$ cat src/rtl/alu_sequencer.sv
// Issue-side controller for a combinational ALU: accepts an instruction, reads the
// operands from a local register file, drives the ALU, captures and writes back the result.
module alu_sequencer #(
  parameter int unsigned WIDTH = 8,
  parameter int unsigned NREGS = 8,
  parameter int unsigned AW    = 3
) (
  input  logic             clk,
  input  logic             rst,
  input  logic             in_valid,
  output logic             in_ready,
  input  logic [4:0]       in_op,
  input  logic [AW-1:0]    in_rd,
  input  logic [AW-1:0]    in_ra,
  input  logic [AW-1:0]    in_rb,
  input  logic             in_imm_en,
  input  logic [WIDTH-1:0] in_imm,
  input  logic             ext_we,
  input  logic [AW-1:0]    ext_addr,
  input  logic [WIDTH-1:0] ext_data,
  output logic [WIDTH-1:0] alu_a,
  output logic [WIDTH-1:0] alu_b,
  output logic [3:0]       alu_sel,
  output logic             alu_cin,
  input  logic [WIDTH-1:0] alu_res,
  input  logic             alu_z,
  output logic             done_valid,
  input  logic             done_ready,
  output logic [WIDTH-1:0] done_data,
  output logic [AW-1:0]    done_rd,
  output logic             z_flag
);

  typedef enum logic [1:0] {IDLE, READ, EXEC, WRITE} state_t;

  state_t           state, state_next;
  logic [4:0]       op_q;
  logic [AW-1:0]    rd_q, ra_q, rb_q;
  logic             imm_en_q;
  logic [WIDTH-1:0] imm_q;
  logic [WIDTH-1:0] rf [NREGS];
  logic             accept_c;

  assign accept_c = in_valid & in_ready;

  // Next-state decode; WRITE holds until the consumer takes the result
  always_comb begin
    state_next = state;
    case (state)
      IDLE:    if (accept_c) state_next = READ;
      READ:    state_next = EXEC;
      EXEC:    state_next = WRITE;
      WRITE:   if (done_ready) state_next = IDLE;
      default: state_next = IDLE;
    endcase
  end

  always_ff @(posedge clk) begin
    if (rst) begin
      state      <= IDLE;
      in_ready   <= 1'b1;
      done_valid <= 1'b0;
      op_q       <= '0;
      rd_q       <= '0;
      ra_q       <= '0;
      rb_q       <= '0;
      imm_en_q   <= 1'b0;
      imm_q      <= '0;
      alu_a      <= '0;
      alu_b      <= '0;
      alu_sel    <= '0;
      alu_cin    <= 1'b0;
      done_data  <= '0;
      done_rd    <= '0;
      z_flag     <= 1'b0;
      for (int i = 0; i < int'(NREGS); i++) rf[i] <= '0;
    end else begin
      state      <= state_next;
      in_ready   <= (state_next == IDLE);
      done_valid <= (state_next == WRITE);

      if (accept_c) begin
        op_q     <= in_op;
        rd_q     <= in_rd;
        ra_q     <= in_ra;
        rb_q     <= in_rb;
        imm_en_q <= in_imm_en;
        imm_q    <= in_imm;
      end

      // Preload port is only live while idle, so it never races the write-back
      if (state == IDLE && ext_we) rf[ext_addr] <= ext_data;

      if (state == READ) begin
        alu_a   <= rf[ra_q];
        alu_b   <= imm_en_q ? imm_q : rf[rb_q];
        alu_sel <= op_q[4:1];
        alu_cin <= op_q[0];
      end

      // Write-back lands on the edge entering WRITE, together with the result capture
      if (state == EXEC) begin
        done_data <= alu_res;
        done_rd   <= rd_q;
        z_flag    <= alu_z;
        rf[rd_q]  <= alu_res;
      end
    end
  end

endmodule

$ cat config.mk
export PLATFORM = ihp-sg13g2
export DESIGN_NAME = alu_sequencer
export DESIGN_NICKNAME = d
export VERILOG_FILES = /design/src/rtl/alu_sequencer.sv
export SDC_FILE = /design/constraint.sdc
export NUM_CORES = 1
export LEC_CHECK = 0
export ABC_AREA = 1
export BUFFER_PORTS_ARGS = -buffer_cell sg13g2_buf_2
export CELL_PAD_IN_SITES_DETAIL_PLACEMENT = 0
export CELL_PAD_IN_SITES_GLOBAL_PLACEMENT = 1
export CORE_MARGIN = 20
export CORE_UTILIZATION = 49
export CTS_CLUSTER_DIAMETER = 100
export CTS_CLUSTER_SIZE = 8
export DETAILED_ROUTE_END_ITERATION = 7
export GPL_TIMING_DRIVEN = 0
export PLACE_DENSITY = 0.88
export REMOVE_ABC_BUFFERS = 1
export SKIP_LAST_GASP = 1
export SYNTH_ARGS = -nofsm -noshare
export SYNTH_HDL_FRONTEND = slang
export SYNTH_SLANG_ARGS = --single-unit
$ cat constraint.sdc
create_clock -name clk -period 3.2 [get_ports clk]
set_clock_uncertainty 0.05 [all_clocks]
set_input_delay 0.16 -clock clk [delete_from_list [all_inputs] [get_ports clk]]
set_output_delay 0.16 -clock clk [all_outputs]
set_load 0.05 [all_outputs]
# After elaboration in Yosys (flattened, before gate mapping)
# Memory sizes are Yosys's and may differ from the RTL's. A register that Yosys moved wholly into a read port is not among the register bits.
# Cells that the tools add are included.
[word_totals] in_bits=48 memories=1 romBits=0 regBits=52 word_cells=46 latch_bits=0 mem_bits_rw=64
[mem_list] memory="rf" depth=8 width=8 read_ports=2 rd_ports_with_merged_regs=2 wr=8 line_no="41" rtl="logic [WIDTH-1:0] rf [NREGS];"
[op_classes] reduce_logical=5 magnitude_cmp=0 n_eq_ne=4 mux=20 multipliers=0 addsub=0 shift=0 div=0 bitwise_logic=1
[ops] cell="8-bit 2-to-1 mux" n=3
[ops] cell="8-bit OR reduction" n=2
[ops] cell="3-bit 2-to-1 mux" n=4
[ops] cell="1-bit 2-to-1 mux" n=10
[ops] cell="2-bit one-hot mux with 4 select lines" n=1
[ops] cell="2-bit == test, second input constant" n=3
[ops] cell="2-bit zero test" n=2
[ops] cell="2-bit 2-to-1 mux" n=2
[ops] cell="2-bit by 1-bit == test with 1-bit output, second input constant" n=1
[ops] cell="1-bit AND" n=1
[ops] cell="1-bit logical AND" n=1

# Depth between registers and ports, before layout
# Gate-level depths: netlist of the first run.
[logic_depth] ltp_word=8 ltp_mapped=12 ltp_nobuf=11

# Worst setup path after synthesis of the first run
# Ideal clock, no wire load.
[synth_timing] kind="input to register" from="input rst" to="memory rf[6][0]" n_path_buf=2 slack_ns=2.031 t_required_ns=3.032 path_stages=12 arrival_time_ns=1.000 path_cell_list="buf_8 inv_8 nand3_1 buf_4 nand2_2 nand2_2 nor2_2 inv_2 nor2_2 nor2_2 nand2_2 nand2_2"
[synth_lines] element="start: declaration" line_no="9" rtl="input logic rst,"
[synth_lines] element="end: declaration" line_no="41"

==> qor.csv, run 1 <==
metric;value;unit
RSZ-0062 raised after global routing;no;
setup_tns;0;ns
fill count;1203;
mapped cell area;11940;um2
Critical path origin;rst;
vias in the first global route;6538;
WL per Instance;25.23;um
Worst Hold Class;input pin to register;
cell internal pwr;0.003978;W
crit path capture type;register;
# Max-Cap Violations;0;
CTS Root Cell;buf_8;
placed insts;1057;
first-pass GRT wire length;44.83;mm
pwr dens;318.8;nW/um2
Power, Total;0.005044;W
startpoint types;input pin;
DR pass1 iterations;4;
final setup fails;0;
minimum clock period;2.518;ns
critical-path cell list;dlygate4sd3_1, buf_2, inv_8, buf_1, buf_1, buf_1, nand3_1, buf_1, buf_1, buf_1, buf_1, o21ai_1, nand2_1, nand2_2;
clock latency on the worst-skew pair;0.38;ns
Syn. warnings;1;
core box area;23510;um2
Critical Path AT;2.72;ns
synthesized area per cell;14.46;um2
post-synthesis cell count;826;
worst-margin pin slew;0.7293;ns
cell mode on critical path;buf_1;
Final Hold Fails;0;
clk slew on worst S/H paths;0.02;ns
Worst Path Max Fanout;8;
clock buffer count from CTS;49;
die width;196.1;um
Die Y;196.1;um
fin nets;1191;
Max Clk Rate;0.3971;GHz
Gate power share;12.0;%
Post-Place Cell Area;13740;um2
Distinct cells, synth;18;
H-tree levels;5;
IO Port Bufs;82;
gr ovfl total;0;
switching pwr;0.001066;W
Slew Viols, Final;0;
vias per cell;5.580;
CP max-delay cell;o21ai_1;
DRT iter0 DRCs;325;
GRT Overall Usage;10.18;%
maximum vdd drop;12.42;mV
hold wc startpoint;ext_addr[0];
DRC Markers;0;
non-filler instance count after layout;1142;
#FFs+latches synth;127;
TritonCTS clock tree;done;
antenna-violating nets left;0;
failing checks;fanout limit;
pin count of the biggest net entering global routing;17;
WL final;28.82;mm
sw frac;21.13;%
r2r startpoint;state[1];
CP max stage delay;0.50;ns
ANT cells;0;
initial antenna violation count;0;
post-layout util;67.29;%
post-CTS resize count;0;
clk sink count;127;
# Taps;0;
num rows;40;
P&R area growth vs syn;32.50;%
Die Footprint;38460;um2
placer congestion estimate;0.5560;
Seq pwr share;46.7;%
CP Class;input pin to register;
multi-input logic area;4770;um2
vias after detailed routing;6372;
outcome;finished with violations;
share of cells above drive strength 1;15.15;%
# IOs;83;
WP data required;3.40;ns
fin crit share;78.70;%
power share of the clock group;41.2;%
Max Root-Sink Buffers;3;
FF/Latch Area;6222;um2
sequential fraction of the synthesis area;52.10;%
Detailed Place HPWL;21.29;mm
max-fanout violation count;1;
Rel. slew slack;70.91;%
Finished Cell Area;15820;um2
Static Leak;576.4;nW
effective utilization at floorplan;50.79;%
-- worst max-delay path, delay by kind of cell --
family	cells	cell delay, ns
AO/OA/AOI/OAI	1	0.50
AND/OR/NAND/NOR	3	0.35
buffers and inverters	10	1.70
-- logic make-up after synthesis --
logic type / after synthesis / share of synthesized area [%]
buffers and inverters: 141 / 7.900
AO/OA/AOI/OAI: 223 / 17.00
AND/OR/NAND/NOR: 334 / 22.94
flip-flops: 127 / 52.10
other: 1 / 0.06077
-- power by group through the flow --
stage               logic [W]  clock network (W)  registers (W)
floorplan            0.000242                  0        0.00247
global placement     0.000493                  0        0.00241
detailed placement   0.000573                  0        0.00237
CTS                  0.000603            0.00209        0.00236
global route         0.000668            0.00217        0.00237
finish               0.000607            0.00208        0.00236
-- Yosys cell counts --
cell	instances	share of area (%)
a21o_1	2	0.21
a21oi_1	104	7.9
buf_1	53	3.2
buf_2	1	0.076
buf_4	1	0.12
buf_8	1	0.20
dfrbpq_1	127	52
inv_1	76	3.5
inv_2	2	0.12
inv_4	6	0.55
inv_8	1	0.15
nand2_1	188	11
nand2_2	27	2.5
nand3_1	108	8.2
nor2_1	5	0.30
nor2_2	6	0.55
o21ai_1	117	8.9
tiehi	1	0.061
-- per-stage QoR --
stage / setup WS [ns] / hold WS [ns]
2_1_floorplan: 1.452 / 0.1711
3_3_place_gp: 0.3671 / 0.2264
3_5_place_dp: 0.6949 / 0.2292
4_1_cts: 0.6926 / 0.1418
5_1_grt: 0.4661 / 0.1287
6_report: 0.6815 / 0.1592
-- worst paths after layout --
check	endpoint	slack, ns	depth (start not counted)
worst min-delay path	rf[6][7]	0.16	8
worst max register to register	rf[6][3]	1.35	8
worst max-delay path	rf[6][3]	0.68	14
worst min register to register	alu_sel[3]	0.23	2
-- flip-flops by register name (all words and copies together), names as in the netlist, 3 cells and up, named ones only --
signal,count
done_rd,3
rb_q,3
rd_q,3
alu_sel,4
done_data,8
alu_b,8
rf,64
imm_q,8
alu_a,8
ra_q,3
op_q,5
-- cell type report --
class | instances | area share (%)
tie cells | 127 | 5.825
inverters | 85 | 3.234
multi-input cells | 557 | 30.15
repair buffers | 196 | 11.94
clock buffers | 49 | 9.506
flip-flops and latches | 127 | 39.32
clock inverters | 1 | 0.03440
-- metal layers --
layer / up-vias / global-route usage, % / routed length, um
Metal4: 9 / 0.5277 / 1139
Metal1: 3336 / - / -
Metal2: 2849 / 24.74 / 14630
Metal5: - / 0 / 61
Metal3: 178 / 16.43 / 12990
-- cells in the final DEF (no fill, tap or decap) --
cell and count:
nand3_1 108, nand2_2 27, buf_16 16, inv_2 2
dfrbpq_1 127, tiehi 127, inv_4 6, inv_8 1
nor2_2 6, a21oi_1 104, dlygate4sd3_1 35, buf_1 79
inv_1 77, nand2_1 188, buf_8 33, o21ai_1 117
a21o_1 2, nor2_1 5, buf_2 82
-- repair_timing --
item	4_1_cts	5_1_grt
setup buffers	0	0
hold endpoints to repair	37	0
hold buffers	35	0
Power figures use the tool's default switching activity.
==> run 2, diff against run 1 <==
ABC_AREA = 0   (was 1)
CORE_UTILIZATION = 43   (was 49)
PLACE_DENSITY = 0.79   (was 0.88)
clock period = 2.17 ns   (was 3.2 ns; I/O delays follow)
==> run 2 against run 1 <==
  * The run still ends with fanout limit unresolved
  * Routed wire length down 1.9%
  * Largest cell class unchanged
  * Die area up 14%
  * Sequential share of layout area down 0.69 points
  * Register-to-register slack worse by 1.0 ns
  * Critical endpoint is now rf[0][6]
==> qor.csv, run 2 <==
metric;value;unit;change
outcome;finished with violations;;
failing checks;fanout limit;;
Syn. warnings;1;;unchanged
worst-margin pin slew;0.5670;ns;-0.1623 ns
Worst Hold Class;input pin to register;;
Max Clk Rate;0.5368;GHz;
clock buffer count from CTS;49;;unchanged
CP max-delay cell;nor2_1;;
antenna-violating nets left;0;;unchanged
clk slew on worst S/H paths;0.03;ns;about the same
fin crit share;85.85;%;
WL per Instance;28.10;um;+11%
GRT Overall Usage;8.542;%;-1.6 points
hold wc startpoint;rst;;
startpoint types;register;;
worst path bufs/invs;3;;-7
ys flop type;dfrbpq_1;;
vias after detailed routing;5843;;-8.3%
DR pass1 iterations;5;;+1
fin nets;1055;;-11%
gr ovfl total;0;;unchanged
WL final;28.27;mm;-1.9%
most frequent cells in the layout;dfrbpq_1, tiehi, nand2_1, buf_2, mux2_1;;
Top reg by flops;rf;;
Die Footprint;43910;um2;+14%
initial antenna violation count;0;;unchanged
Post-Place Cell Area;13910;um2;+1.2%
mux contribution to synthesized area;14.21;%;+14 points
Power, Total;0.007413;W;+47%
Rel. slew slack;77.39;%;+6.5 points
DRT iter0 DRCs;352;;+8.3%
top-count cell post-synth;dfrbpq_1;;
mapped cell area;12360;um2;+3.5%
num rows;44;;+10%
# IOs;83;;unchanged
vias per cell;5.808;;+4.1%
share of cells above drive strength 1;14.02;%;-1.1 points
delay-heaviest family, CP;simple AND/OR/NAND/NOR gates;;
P&R area growth vs syn;30.30;%;
Area contributors post-synth;dfrbpq_1, mux2_1, nand2_1, o21ai_1, a21oi_1;;
largest family of logic cells by synthesized area;simple AND/OR/NAND/NOR gates;;
r2r startpoint;state[1];;
cell mode on critical path;buf_1;;
IO Port Bufs;82;;unchanged
CP max stage delay;0.41;ns;-0.09 ns
setup_tns;0;ns;unchanged
first-pass GRT wire length;42.17;mm;-5.9%
vias in the first global route;5835;;-11%
minimum clock period;1.863;ns;
clock latency on the worst-skew pair;0.37;ns;about the same
clk sink count;127;;unchanged
critical-path cell list;buf_1, buf_1, nand2b_1, buf_1, nor2_1, mux2_1, mux2_1;;
post-layout util;57.31;%;-10 points
DRC Markers;0;;unchanged
ANT cells;0;;unchanged
Critical path origin;state[1];;
Final WS setup;0.3071;ns;-0.3745 ns
post-synthesis compound-gate area fraction;12.82;%;-4.2 points
core box area;28100;um2;+20%
Place WS;-0.7024;ns;-1.397 ns
Slew Viols, Final;0;;unchanged
fill count;1494;;+24%
sequential fraction of the synthesis area;50.34;%;-1.8 points
area share of the largest cell type after synthesis;50.34;%;-1.8 points
WP data required;2.37;ns;-1.03 ns
# Taps;0;;unchanged
XOR/XNOR Fraction of Synth Area;0;%;unchanged
pwr dens;460.3;nW/um2;+44%
pin count of the biggest net entering global routing;17;;unchanged
RSZ-0062 raised after global routing;no;;
Finished Cell Area;16100;um2;+1.8%
CTS Root Cell;buf_8;;
Static Leak;856.6;nW;+49%
CP Class;register to register;;
#FFs+latches synth;127;;unchanged
Critical Path AT;2.06;ns;-0.66 ns
Simple-Gate Fraction of Synth Area;17.38;%;-5.6 points
maximum vdd drop;5.062;mV;-59%
effective utilization at floorplan;43.98;%;-6.8 points
synthesized area per cell;17.51;um2;+21%
# Max-Cap Violations;0;;unchanged
crit path capture type;register;;
Post-synth top cells;dfrbpq_1, nand2_1, mux2_1;;
Detailed Place HPWL;20.43;mm;-4.0%
Max Root-Sink Buffers;3;;unchanged
TritonCTS clock tree;done;;
Final Hold Fails;0;;unchanged
Die Y;209.5;um;+6.8%
final setup fails;0;;unchanged
placer congestion estimate;0.5505;;-0.99%
max-fanout violation count;1;;unchanged
post-synthesis cell count;706;;-15%
Distinct cells, synth;25;;+7
Worst Path Max Fanout;8;;unchanged
H-tree levels;5;;unchanged
Yosys top cell by area;dfrbpq_1;;
die width;209.5;um;+6.8%
number of flip-flops in the largest register;64;;unchanged
[run 2: routing by layer]
| metal | GRT usage [%] | wire, um |
|---|---|---|
| Metal5 | 0 | 0 |
| Metal4 | 0.1507 | 1299 |
| Metal3 | 12.68 | 11980 |
| Metal2 | 22.47 | 14990 |
[run 2: layout make-up]
| cell class | instances | area, um2 | share of cell area (%) |
|---|---|---|---|
| tie cells | 127 | 921.7 | 5.723 |
| multi-input cells | 504 | 5494 | 34.11 |
| clock buffers | 49 | 1504 | 9.340 |
| clock inverters | 1 | 5.443 | 0.03380 |
| flip-flops and latches | 127 | 6222 | 38.63 |
| inverters | 4 | 21.77 | 0.1352 |
| repair buffers | 194 | 1936 | 12.02 |
[run 2: final timing paths]
check | endpoint | depth (start not counted) | slack [ns]
hold / removal | ra_q[2] | 3 | 0.05
setup reg to reg | rf[0][6] | 7 | 0.31
hold reg to reg | alu_sel[0] | 2 | 0.24
setup / recovery | rf[0][6] | 7 | 0.31
[run 2: kinds of logic after synthesis]
logic type / after synthesis
AO/OA/AOI/OAI: 163
buffers and inverters: 74
flip-flops: 127
multiplexers: 88
other: 1
AND/OR/NAND/NOR: 253
[run 2: power by group]
part | switching [W] | internal, W
Clock | 0.000880 | 0.00218
Combinational | 0.000542 | 0.000356
Sequential | 0.0000615 | 0.00339
Total | 0.00148 | 0.00593
[run 2: stage by stage]
step	cells	hold WS [ns]
3_3_place_gp	844	0.2291
4_1_cts	1002	0.03914
6_report	1006	0.04855
3_5_place_dp	914	0.2344
2_1_floorplan	762	0.1112
5_1_grt	1006	0.03974
[run 2: what timing repair did]
| action | in CTS | in global routing |
|---|---|---|
| hold endpoints to repair | 38 | 0 |
| endpoints found under the setup margin | 32 | 26 |
| gates cloned | 0 | 0 |
| hold buffers | 33 | 0 |
| pin swaps | 4 | 2 |
| setup buffers | 5 | 4 |
| resized for setup | 0 | 1 |
[run 2: worst register-to-register path: stages (launching register included)]
cell	delay, ns
dfrbpq_1	0.16
buf_1	0.09
buf_1	0.16
nand2b_1	0.14
buf_1	0.18
nor2_1	0.41
mux2_1	0.38
mux2_1	0.17
